File: src/rtl/round_timer_ctrl_pkg.sv
// rtl/round_timer_ctrl_pkg.sv - shared state encoding, defaults and helpers for the round timer
package round_timer_ctrl_pkg;

  localparam int SECS_W = 4;

  localparam int DEFAULT_TICK_DIV   = 50000000;
  localparam int DEFAULT_START_SECS = 9;
  localparam int DEFAULT_WARN_SECS  = 3;

  typedef enum logic [1:0] {
    ST_IDLE   = 2'd0,
    ST_RUN    = 2'd1,
    ST_PAUSED = 2'd2,
    ST_DONE   = 2'd3
  } state_t;

  // A divide-by-one prescaler still needs a one-bit register to stay legal.
  function automatic int cnt_width(input int div);
    return (div > 1) ? $clog2(div) : 1;
  endfunction

endpackage

File: src/rtl/round_timer_ctrl_if.sv
// rtl/round_timer_ctrl_if.sv - command and status bundle between game logic and the round timer
interface round_timer_ctrl_if;
  import round_timer_ctrl_pkg::*;

  logic              start;
  logic              abort;
  logic              pause;
  logic              load_valid;
  logic [SECS_W-1:0] load_secs;
  logic [SECS_W-1:0] secs_left;
  logic              running;
  logic              paused;
  logic              tick;
  logic              expired;
  logic              warn;

  modport master (
    output start, abort, pause, load_valid, load_secs,
    input  secs_left, running, paused, tick, expired, warn
  );

  modport slave (
    input  start, abort, pause, load_valid, load_secs,
    output secs_left, running, paused, tick, expired, warn
  );

endinterface

File: src/rtl/round_timer_ctrl_tick_prescaler.sv
// rtl/round_timer_ctrl_tick_prescaler.sv - one-second prescaler with hold and synchronous clear
module tick_prescaler
  import round_timer_ctrl_pkg::*;
#(
  parameter int TICK_DIV = DEFAULT_TICK_DIV
) (
  input  logic clk,
  input  logic reset,
  input  logic en,
  input  logic clr,
  output logic terminal
);

  localparam int CW = cnt_width(TICK_DIV);
  localparam logic [CW-1:0] LAST = CW'(TICK_DIV - 1);

  logic [CW-1:0] cnt_q;

  always_ff @(posedge clk or posedge reset) begin
    if (reset) begin
      cnt_q <= '0;
    end else if (clr) begin
      cnt_q <= '0;
    end else if (en) begin
      cnt_q <= (cnt_q == LAST) ? '0 : cnt_q + 1'b1;
    end
  end

  // Combinational so the controller can register tick in the same edge it wraps.
  assign terminal = en && (cnt_q == LAST);

endmodule

File: src/rtl/round_timer_ctrl.sv
// rtl/round_timer_ctrl.sv - commanded round countdown with pause, abort, restart and expiry pulse
module round_timer_ctrl
  import round_timer_ctrl_pkg::*;
#(
  parameter int TICK_DIV   = DEFAULT_TICK_DIV,
  parameter int START_SECS = DEFAULT_START_SECS,
  parameter int WARN_SECS  = DEFAULT_WARN_SECS
) (
  input  logic          clk,
  input  logic          reset,
  round_timer_ctrl_if.slave bus
);

  localparam logic [SECS_W-1:0] START_V = SECS_W'(START_SECS);
  localparam logic [SECS_W-1:0] WARN_V  = SECS_W'(WARN_SECS);

  state_t            state_q, state_d;
  logic [SECS_W-1:0] preset_q, preset_d;
  logic [SECS_W-1:0] secs_q, secs_d;
  logic              tick_q, tick_d;
  logic              expired_q, expired_d;
  logic              running_q, running_d;
  logic              paused_q, paused_d;
  logic              warn_q, warn_d;
  logic              pre_en, pre_clr, terminal;

  // The prescaler advances on every RUN cycle, including the one that samples pause.
  assign pre_en = (state_q == ST_RUN);

  tick_prescaler #(.TICK_DIV(TICK_DIV)) u_prescaler (
    .clk      (clk),
    .reset    (reset),
    .en       (pre_en),
    .clr      (pre_clr),
    .terminal (terminal)
  );

  always_ff @(posedge clk or posedge reset) begin
    if (reset) begin
      state_q   <= ST_IDLE;
      preset_q  <= START_V;
      secs_q    <= START_V;
      tick_q    <= 1'b0;
      expired_q <= 1'b0;
      running_q <= 1'b0;
      paused_q  <= 1'b0;
      warn_q    <= 1'b0;
    end else begin
      state_q   <= state_d;
      preset_q  <= preset_d;
      secs_q    <= secs_d;
      tick_q    <= tick_d;
      expired_q <= expired_d;
      running_q <= running_d;
      paused_q  <= paused_d;
      warn_q    <= warn_d;
    end
  end

  always_comb begin
    state_d   = state_q;
    preset_d  = preset_q;
    secs_d    = secs_q;
    tick_d    = 1'b0;
    expired_d = 1'b0;
    pre_clr   = 1'b0;

    if (bus.abort) begin
      state_d = ST_IDLE;
      pre_clr = 1'b1;
      secs_d  = preset_q;
    end else begin
      unique case (state_q)
        ST_IDLE: begin
          // A coincident load lands before start so the run uses the new preset.
          if (bus.load_valid && (bus.load_secs != '0)) begin
            preset_d = bus.load_secs;
          end
          secs_d = preset_d;
          if (bus.start) begin
            state_d = ST_RUN;
            pre_clr = 1'b1;
          end
        end
        ST_RUN: begin
          if (terminal) begin
            tick_d = 1'b1;
            if (secs_q <= 4'd1) begin
              secs_d    = '0;
              expired_d = 1'b1;
              state_d   = ST_DONE;
            end else begin
              secs_d = secs_q - 1'b1;
            end
          end
          if (bus.pause && (state_d == ST_RUN)) begin
            state_d = ST_PAUSED;
          end
        end
        ST_PAUSED: begin
          if (!bus.pause) begin
            state_d = ST_RUN;
          end
        end
        ST_DONE: begin
          secs_d = '0;
          if (bus.start) begin
            state_d = ST_RUN;
            pre_clr = 1'b1;
            secs_d  = preset_q;
          end
        end
        default: begin
          state_d = ST_IDLE;
          secs_d  = preset_q;
        end
      endcase
    end

    running_d = (state_d == ST_RUN);
    paused_d  = (state_d == ST_PAUSED);
    warn_d    = running_d && (secs_d <= WARN_V);
  end

  assign bus.secs_left = secs_q;
  assign bus.running   = running_q;
  assign bus.paused    = paused_q;
  assign bus.tick      = tick_q;
  assign bus.expired   = expired_q;
  assign bus.warn      = warn_q;

endmodule

File: src/flat_wrapper.sv
// flat-port wrapper written by rule: the top's interface ports become plain ports
module round_timer_ctrl_flat import round_timer_ctrl_pkg::*;
#(
  parameter int TICK_DIV   = DEFAULT_TICK_DIV,
  parameter int START_SECS = DEFAULT_START_SECS,
  parameter int WARN_SECS  = DEFAULT_WARN_SECS
)
  (clk, reset, bus_start, bus_abort, bus_pause, bus_load_valid, bus_load_secs, bus_secs_left, bus_running, bus_paused, bus_tick, bus_expired, bus_warn);
  round_timer_ctrl_if bus_i ();
  input  logic clk;
  input  logic reset;
  input wire logic [$bits(bus_i.start)-1:0] bus_start;
  input wire logic [$bits(bus_i.abort)-1:0] bus_abort;
  input wire logic [$bits(bus_i.pause)-1:0] bus_pause;
  input wire logic [$bits(bus_i.load_valid)-1:0] bus_load_valid;
  input wire logic [$bits(bus_i.load_secs)-1:0] bus_load_secs;
  output wire logic [$bits(bus_i.secs_left)-1:0] bus_secs_left;
  output wire logic [$bits(bus_i.running)-1:0] bus_running;
  output wire logic [$bits(bus_i.paused)-1:0] bus_paused;
  output wire logic [$bits(bus_i.tick)-1:0] bus_tick;
  output wire logic [$bits(bus_i.expired)-1:0] bus_expired;
  output wire logic [$bits(bus_i.warn)-1:0] bus_warn;
  assign bus_i.start = bus_start;
  assign bus_i.abort = bus_abort;
  assign bus_i.pause = bus_pause;
  assign bus_i.load_valid = bus_load_valid;
  assign bus_i.load_secs = bus_load_secs;
  assign bus_secs_left = bus_i.secs_left;
  assign bus_running = bus_i.running;
  assign bus_paused = bus_i.paused;
  assign bus_tick = bus_i.tick;
  assign bus_expired = bus_i.expired;
  assign bus_warn = bus_i.warn;
  round_timer_ctrl #(.TICK_DIV(TICK_DIV), .START_SECS(START_SECS), .WARN_SECS(WARN_SECS)) u_core (.clk(clk), .reset(reset), .bus(bus_i));
endmodule
File: config.mk
export PLATFORM = ihp-sg13g2
export DESIGN_NAME = round_timer_ctrl_flat
export DESIGN_NICKNAME = d
export VERILOG_FILES = /design/src/rtl/round_timer_ctrl_pkg.sv /design/src/rtl/round_timer_ctrl_if.sv /design/src/rtl/round_timer_ctrl_tick_prescaler.sv /design/src/rtl/round_timer_ctrl.sv /design/src/flat_wrapper.sv
export SDC_FILE = /design/constraint.sdc
export NUM_CORES = 1
export LEC_CHECK = 0
export BUFFER_PORTS_ARGS = -buffer_cell sg13g2_buf_2
export CAP_MARGIN = 20
export CORE_MARGIN = 18
export CORE_UTILIZATION = 45
export DETAILED_ROUTE_END_ITERATION = 8
export GPL_TIMING_DRIVEN = 0
export PLACE_DENSITY = 0.74
export SLEW_MARGIN = 10
export SYNTH_ARGS = -nofsm -noshare
export SYNTH_HDL_FRONTEND = slang
export SYNTH_SLANG_ARGS = --single-unit
File: constraint.sdc
create_clock -name clk -period 1.61 [get_ports clk]
set_clock_uncertainty 0.1 [all_clocks]
set_input_delay 0.2415 -clock clk [delete_from_list [all_inputs] [get_ports clk]]
set_output_delay 0.2415 -clock clk [all_outputs]
set_load 0.02 [all_outputs]
[Word level (Yosys, flattened, before mapping)]
Index checks and enable logic that the tools add are counted.
Operators by class
  multiplexer cells: 28
  bitwise operators: 1
  add/subtract/negate cells: 2
  eq/ne operators: 7
  reduce and logical (&&, ||, !) cells: 9
  $lt $le $gt $ge: 2
Operator list (number)
  $mux 26: 3
  $add 26x1->26 const B: 1
  $eq 26x26->1 const B: 1
  $mux 4: 5
  $mux 2: 8
  $pmux 4 s3: 1
  $mux 1: 10
  $eq 2x1->1 const B: 3
  $eq 2x2->1 const B: 3
  $pmux 2 s3: 1
  $le 4x1->1 const B: 1
  $le 4x2->1 const B: 1
  $logic_and 1x1->1: 4
  $reduce_bool 4->1: 1
  $sub 4x1->4 const B: 1
  $logic_not 2->1: 1
  $reduce_and 2->1: 1
  $reduce_bool 2->1: 1
  $reduce_or 2->1: 1
  $not 1->1: 1
Storage, ports and cells
  output and inout bits: 9
  flip-flop bits (word level): 41
  input bits: 10

[Longest topological paths before layout]
Gate-level depths: netlist of run 1.
  depth in word-level cells: 12
  mapped depth: 7
  gate-level depth less buffers: 5

[Modules after synthesis]
A second synthesis of run 1 with hierarchy kept.
Second synthesis, totals
  cells, all modules: 277
  area, all modules: 4325.2 µm²
Modules (own cells, without submodules)
  tick_prescaler: cells each 180, area each 2763.2 µm², seq. area each 1273.7 µm², times used 1
  round_timer_ctrl: cells each 97, area each 1562.0 µm², seq. area each 734.8 µm², times used 1

[Worst setup path before layout of run 1]
Ideal clock, no wire load.
  path kind: register to register
  start: register u_core.u_prescaler.cnt_q[3]
  end: register u_core.u_prescaler.cnt_q[20]
  arrival: 1.211 ns
  path buffers: 1
  stages on the path, launching flop included: 7
  path slack: 0.178 ns
  cells stage by stage: dfrbpq_1 -> nand4_1 -> nor4_2 -> buf_8 -> nand3_1 -> or4_1 -> nand3_1
Between the ends
  cells in the longest elaborated chain, start to end: 4
  elaborated cells between the ends (all ways): 5
RTL lines
  from (decl): line round_timer_ctrl_tick_prescaler.sv:17  | logic [CW-1:0] cnt_q;
  from (signal assigned): line round_timer_ctrl_tick_prescaler.sv:25  | cnt_q <= (cnt_q == LAST) ? '0 : cnt_q + 1'b1;
  $add 26x1->26 / $eq 26x26->1 (equally long branches): line round_timer_ctrl_tick_prescaler.sv:25
  $mux 26 (*): line round_timer_ctrl_tick_prescaler.sv:25
  $mux 26 (*): line round_timer_ctrl_tick_prescaler.sv:24  | end else if (en) begin
  $mux 26 (*): line round_timer_ctrl_tick_prescaler.sv:22  | end else if (clr) begin
Mark *: on every way between the ends. The rest lies on a longest branch, timed or not. The select of a mux whose other input is x is not followed.
A chain may end at the register's enable or synchronous reset.

[Worst setup path in the final report of run 1]
  start: register u_core.u_prescaler.cnt_q[14]
  end: register u_core.u_prescaler.cnt_q[17]
Same word-level chain as after synthesis.

==> impl_results.md, run 1 <==
* Fin crit share at 95.8%
* Share of layout cells above drive strength 1 at 16.0%
* Vias/cell at 6.78
* Predominant post-synthesis flop cell: dfrbpq_1
* CTS root buffer: buf_4
* Iteration-0 DRC Markers at 189
* Status: finished clean
* Final min period at 1540 ps
* Max-fanout violation count at 0
* Row cnt at 26
* Post-synth top area share at 44.6%
* CTS Buf Count at 9
* Crit end category: register
* Syn Inst Count at 290
* Drt drc at 0
* Max-capacitance violation count at 0
* Total number of vias at 2422
* CP Launch Type: register
* Antenna-violating nets left at 0
* Tot GR Track Use at 7.26%
* Hold Crit Class: in2reg
* P&R area growth vs syn at 14.1%
* Drt pass-1 iters at 4
* Hpwl dp at 6.75 mm
* Seq/Total Area, Yosys at 44.6%
* Xor/xnor cell area share of the yosys netlist at 4.51%
* Simple-Gate Fraction of Synth Area at 33.9%
* Worst Path Arrival at 1550 ps
* Seq cells post-synth at 41
* Synth area leader: dfrbpq_1
* Setup violations, final at 0
* Synth top area cells: dfrbpq_1 45%, nand4_1 5.8%, nor2_1 4.8%
* Core area at 9770 µm²
* Final hold violations at 0
* Actual slew at the worst max-slew pin at 378 ps
* Synthesized Nets at 300
* Worst skew pair latency at 230 ps
* Compound-cell area share of the yosys netlist at 10.6%
* Die area at 18500 µm²
* Slew headroom at 84.9%
* Fmax achieved at 649 MHz
* Grt peak-use layer: Metal2
* Metal2 GRT Util at 19.2%
* Post-Syn Area at 4510 µm²
* Die Y at 136 µm
* Initial antenna violation count at 0
* Die X at 136 µm
* ANT cells at 0
* GRT Metal4 Usage at 0.180%
* Syn_area_per_cell at 15.5 µm²
* Port bufs at 18
* H-tree level count at 3
* Global-route wire length before repair at 15.0 mm
* CTS sink cnt at 41
* Final core occ at 52.7%
* Critical path class: reg2reg
* Layout net count at 362
* WP data required at 1620 ps
* Max Transition Viols Final at 0
* Commonest non-fill, non-tap cell in the layout: dfrbpq_1
* Clk buf depth at 2
* Largest family of logic cells by synthesized area: simple AND/OR/NAND/NOR gates
* Setup TNS at 0 ps
* Grt total ovfl at 0
* Pwr Density at 437 nW/µm²
* Vias in the first global route at 2372
* Mux cell area share after synthesis at 1.21%
* Wire length per cell at 26.1 µm
* Initial Utilization at 46.2%
* Largest net degree at the start of global routing at 9
* Grt Metal3 use at 10.7%
* Peak supply drop at 0.00868 V
* Netlist cell types at 31
* Leak at 310 nW
* Most frequent cells in the layout: 36 x dfrbpq_1, 30 x buf_2, 29 x nor2_1
* Crit path max fanout at 8
* Tapcells at 0
* Clock tree from TritonCTS: built
* WL final at 9.33 mm
* Ports at 19
* GPL Wtd Cong at 0.465
* Clock transition at the registers of the reported paths at 50 ps
* Yosys warnings at 1
==> cell type report <==
class / count / area [µm²]
multi-input combinational: 221 / 2280
timing repair buffer: 51 / 445
sequential: 41 / 2020
buffer: 14 / 160
fill: 565 / 4620
clock buffer: 9 / 131
inverter: 14 / 76.2
clock inverter: 7 / 38.1
==> what timing repair did <==
action / in CTS / in global routing
endpoints found under the setup margin: 26 / 25
setup buffers: 8 / 6
hold buffers: 0 / 0
pin swaps: 7 / 10
endpoints found under the hold margin: 0 / 0
resized for setup: 6 / 15
==> synth_stat cells (all sizes together), types with 8 or more instances <==
library cell and count:
dfrbpq 41, nor2 31, nand2 24, nand4 24, nand3 22, buf 14, inv 14, o21ai 14
and2 9, a21o 8, a21oi 8, nand2b 8, xor2 8
==> state kept, by name, summed over array words and instances (netlist names) <==
signal                    count
u_core.bus.paused             1
u_core.bus.secs_left          4
u_core.u_prescaler.cnt_q     26
u_core.bus.warn               1
u_core.bus.expired            1
u_core.state_q                2
u_core.bus.running            1
u_core.preset_q               4
u_core.bus.tick               1
==> stage by stage <==
| stage | cell area [µm²] | power (W) | hold slack (ps) | setup slack [ps] | instances |
|---|---|---|---|---|---|
| after floorplan | 4510 | 0.00168 | 181 | 178 | 290 |
| after global placement | 4670 | 0.00177 | 198 | -64.8 | 308 |
| after detailed placement | 4810 | 0.00179 | 209 | -266 | 327 |
| after CTS | 5060 | 0.00225 | 77.7 | 5.18 | 351 |
| after global routing | 5140 | 0.00234 | 85.1 | -8.78 | 357 |
| final | 5140 | 0.00225 | 80.9 | 68.1 | 357 |
==> kinds of logic (layout without fill, tap and decap cells) <==
| kind of cell | Yosys count | after routing |
|---|---|---|
| and+or+nand+nor | 160 | 160 |
| buffers and inverters | 28 | 95 |
| xor gates and xnor gates | 14 | 14 |
| AOI/OAI and AO/OA | 44 | 44 |
| DFF | 41 | 41 |
| muxes | 3 | 3 |
==> worst paths after layout <==
check,end,slack (ps),startpoint,depth (start not counted)
worst max-delay path,u_core.u_prescaler.cnt_q[17],70,u_core.u_prescaler.cnt_q[14],9
worst min-delay path,u_core.preset_q[3],80,bus_load_secs[3],2
worst max register to register,u_core.u_prescaler.cnt_q[17],70,u_core.u_prescaler.cnt_q[14],9
worst min register to register,u_core.preset_q[3],220,u_core.preset_q[3],2
max in group asynchronous,u_core.u_prescaler.cnt_q[9],550,reset,5
min in group asynchronous,u_core.u_prescaler.cnt_q[23],310,reset,3
==> critical path, cell delays in order, from the launching register on <==
cell and delay, ps:
dfrbpq_1 260, nand4_1 130, buf_2 130, nor4_2 130, buf_1 120, nand4_1 150, buf_4 130, buf_2 120
nand4_1 70, nand3_1 80
==> power breakdown <==
group          switching [W]  total [W]  internal (W)
sequential         0.0000488    0.00151       0.00146
combinational       0.000165   0.000279      0.000114
clock               0.000244   0.000463      0.000218
==> layer usage <==
layer / vias up / wire length [µm] / part of all wire, %
Metal5: - / 10 / 0.11
Metal2: 1097 / 4930 / 53
Metal3: 116 / 3780 / 40
Metal1: 1207 / - / -
Metal4: 2 / 611 / 6.5
(Power assumes the default switching activity.)
==> run 2: changes to the inputs <==
--- a/config.mk
+++ b/config.mk
@@ -8,4 +8,5 @@
 export BUFFER_PORTS_ARGS = -buffer_cell sg13g2_buf_2
 export CAP_MARGIN = 20
+export CORE_ASPECT_RATIO = 1.4
 export CORE_MARGIN = 18
 export CORE_UTILIZATION = 45
@@ -16,3 +17,4 @@
 export SYNTH_ARGS = -nofsm -noshare
 export SYNTH_HDL_FRONTEND = slang
+export SYNTH_HIERARCHICAL = 1
 export SYNTH_SLANG_ARGS = --single-unit
==> constraint.sdc (replaced) <==
create_clock -name clk -period 1.61 [get_ports clk]
set_clock_uncertainty 0.1 [all_clocks]
set_input_delay 0.483 -clock clk [delete_from_list [all_inputs] [get_ports clk]]
set_output_delay 0.483 -clock clk [all_outputs]
set_load 0.02 [all_outputs]
==> run 2 against run 1 <==
  * The flow now finishes with violations (negative setup slack)
  * Clock power down 1%
  * Count of clock-buffer cells in the layout unchanged
  * Register-to-register slack worse by 120 ps
  * Global-route usage down 0.69 points
  * Flip-flop and latch count unchanged
  * Combinational power up 4%
  * Routed wire length down 7.5%
  * Worst hold slack better by 140 ps
  * Critical endpoint is now u_core/bus.warn
==> impl_results.md, run 2 <==
* Seq/Total Area, Yosys at 46.4%
* Netlist cell types at 34
* Leak at 278 nW
* Clock transition at the registers of the reported paths at 50 ps
* Hold Crit Class: reg2reg
* Metal2 Wirelength at 4.58 mm
* Syn_area_per_cell at 15.6 µm²
* Commonest non-fill, non-tap cell in the layout: buf_1
* Metal4 routed WL at 835 µm
* Hpwl dp at 5.68 mm
* Largest net degree at the start of global routing at 9
* Fmax achieved at 601 MHz
* WL final at 8.63 mm
* Die X at 119 µm
* CTS root buffer: buf_4
* Metal3 wire len at 3.15 mm
* Crit path max fanout at 5
* Status: finished with violations
* H-tree level count at 3
* Antenna-violating nets left at 0
* Predominant post-synthesis flop cell: dfrbpq_1
* Actual slew at the worst max-slew pin at 360 ps
* Drt drc at 0
* Port bufs at 17
* Setup violations, final at 5
* Die area at 18100 µm²
* P&R area growth vs syn at 23.3%
* Share of layout cells above drive strength 1 at 24.2%
* Max-fanout violation count at 0
* Final worst slack at -53.6 ps
* Seq cells post-synth at 41
* Worst Path Arrival at 1650 ps
* Slew headroom at 85.6%
* Final min period at 1660 ps
* Tot GR Track Use at 6.56%
* Worst slack, placed at -450 ps
* Most frequent cells in the layout: 38 x buf_1, 28 x nor2_1, 28 x dfrbpq_1
* CTS Buf Count at 9
* Die Y at 152 µm
* Pwr Density at 423 nW/µm²
* Synth top area cells: dfrbpq_1 46%, nor2_1 5.4%, nand4_1 4.3%
* Vias in the first global route at 2245
* Global-route wire length before repair at 13.5 mm
* GPL Wtd Cong at 0.512
* Crit end category: register
* Clock tree from TritonCTS: built
* CTS sink cnt at 41
* Number of fill cells at 524
* Layout net count at 369
* Final hold violations at 0
* Syn Inst Count at 277
* Final core occ at 57.0%
* Initial Utilization at 46.2%
* Row cnt at 30
* Core area at 9360 µm²
* Max-capacitance violation count at 0
* Most common cell in the netlist: dfrbpq_1
* CTS Hold Buffers Added at 0
* Post-Syn Area at 4330 µm²
* Worst skew pair latency at 230 ps
* ANT cells at 0
* Fin crit share at 103%
* Wire length per cell at 23.7 µm
* CP Launch Type: register
* Drt pass-1 iters at 4
* Clk buf depth at 2
* Peak supply drop at 0.00502 V
* Ports at 19
* Yosys warnings at 5
* RSZ-0062 raised after global routing: true
* Iteration-0 DRC Markers at 299
* Most flop-heavy register: u_core/u_prescaler/cnt_q
* Commonest cells in the netlist: 41 x dfrbpq_1, 32 x nor2_1, 19 x inv_1, 19 x nand2_1, 19 x nand3_1
* Grt total ovfl at 0
* Tapcells at 0
* WP data required at 1590 ps
* Failing checks: negative setup slack
* Synth area leader: dfrbpq_1
* Initial antenna violation count at 0
* Synthesized Nets at 287
* Vias/cell at 6.60
* Number of flip-flops under the largest register name at 26
* Post-synth top area share at 46.4%
* Critical path class: reg2reg
* Total number of vias at 2404
* Max Transition Viols Final at 0
[run 2: cell types whose count changed in the layout (fill, tap and decap cells not counted), moves of 5 or more]
cell | previous run | this run
buf_1 | 28 | 38
and4_1 | 6 | 1
nand2_1 | 24 | 18
buf_8 | 3 | 9
dfrbpq_1 | 36 | 28
a221oi_1 | 7 | 1
nand4_1 | 24 | 17
dfrbpq_2 | 5 | 13
[run 2: final timing paths]
check,to,cells after the start,slack [ps],startpoint
min,u_core/bus.secs_left[0],2,220,u_core/preset_q[0]
min reg2reg,u_core/bus.secs_left[0],2,220,u_core/preset_q[0]
min in group asynchronous,u_core/u_prescaler/cnt_q[21],3,530,reset
max reg2reg,u_core/bus.warn,10,-50,u_core/u_prescaler/cnt_q[20]
max in group asynchronous,u_core/u_prescaler/cnt_q[1],5,320,reset
max,u_core/bus.warn,10,-50,u_core/u_prescaler/cnt_q[20]
[run 2: where the power goes]
group	internal, W	switching, W
clock	0.000218	0.000240
sequential	0.00147	0.0000419
combinational	0.000127	0.000164
total	0.00181	0.000445
[run 2: cell families (layout without fill, tap and decap cells)]
logic type | after synthesis | count (layout) | synth area share [%]
xor gates and xnor gates | 13 | 13 | 4.36
muxes | 1 | 1 | 0.419
AOI/OAI and AO/OA | 40 | 40 | 9.68
and+or+nand+nor | 153 | 153 | 33.4
buffers and inverters | 29 | 116 | 5.71
DFF | 41 | 41 | 46.4
[run 2: routing by layer]
metal   track usage [%]  vias to the layer above  part of all wire (%)
Metal1                -                     1181                     -
Metal2             18.2                     1082                    53
Metal3             8.80                      135                    37
Metal4            0.383                        6                   9.7
Metal5                0                        -                  0.75
[run 2: per-stage QoR]
stage	cell area, µm²	setup TNS, ps	instances	hold WS (ps)	total power, W
after detailed placement	4620	-7260	312	211	0.00177
after global placement	4490	-2230	294	211	0.00175
after CTS	5040	0	348	226	0.00225
after global routing	5330	-1130	364	243	0.00236
after floorplan	4340	-56.7	277	173	0.00167
final	5330	-155	364	223	0.00226
[run 2: area by class of cell]
class | instances | area (µm²) | area share (%)
multi-input combinational | 207 | 2160 | 40.4
sequential | 41 | 2030 | 38.1
timing repair buffer | 72 | 717 | 13.4
buffer | 9 | 154 | 2.89
clock buffer | 9 | 131 | 2.45
inverter | 19 | 105 | 1.97
clock inverter | 7 | 38.1 | 0.715
[run 2: worst max-delay path: stages, from the launching register on]
cell and delay (ps):
dfrbpq_2 210, nand4_1 120, buf_2 110, nor3_2 70, and4_1 200, and2_2 140
nand2_2 70, o21ai_1 100, a21o_1 120, nand3_1 130, nor4_2 160
[run 2: repair_timing]
item | CTS | global route
resized for setup | 32 | 25
setup buffers | 21 | 17
setup endpoints to repair | 32 | 31
pin swaps | 12 | 19
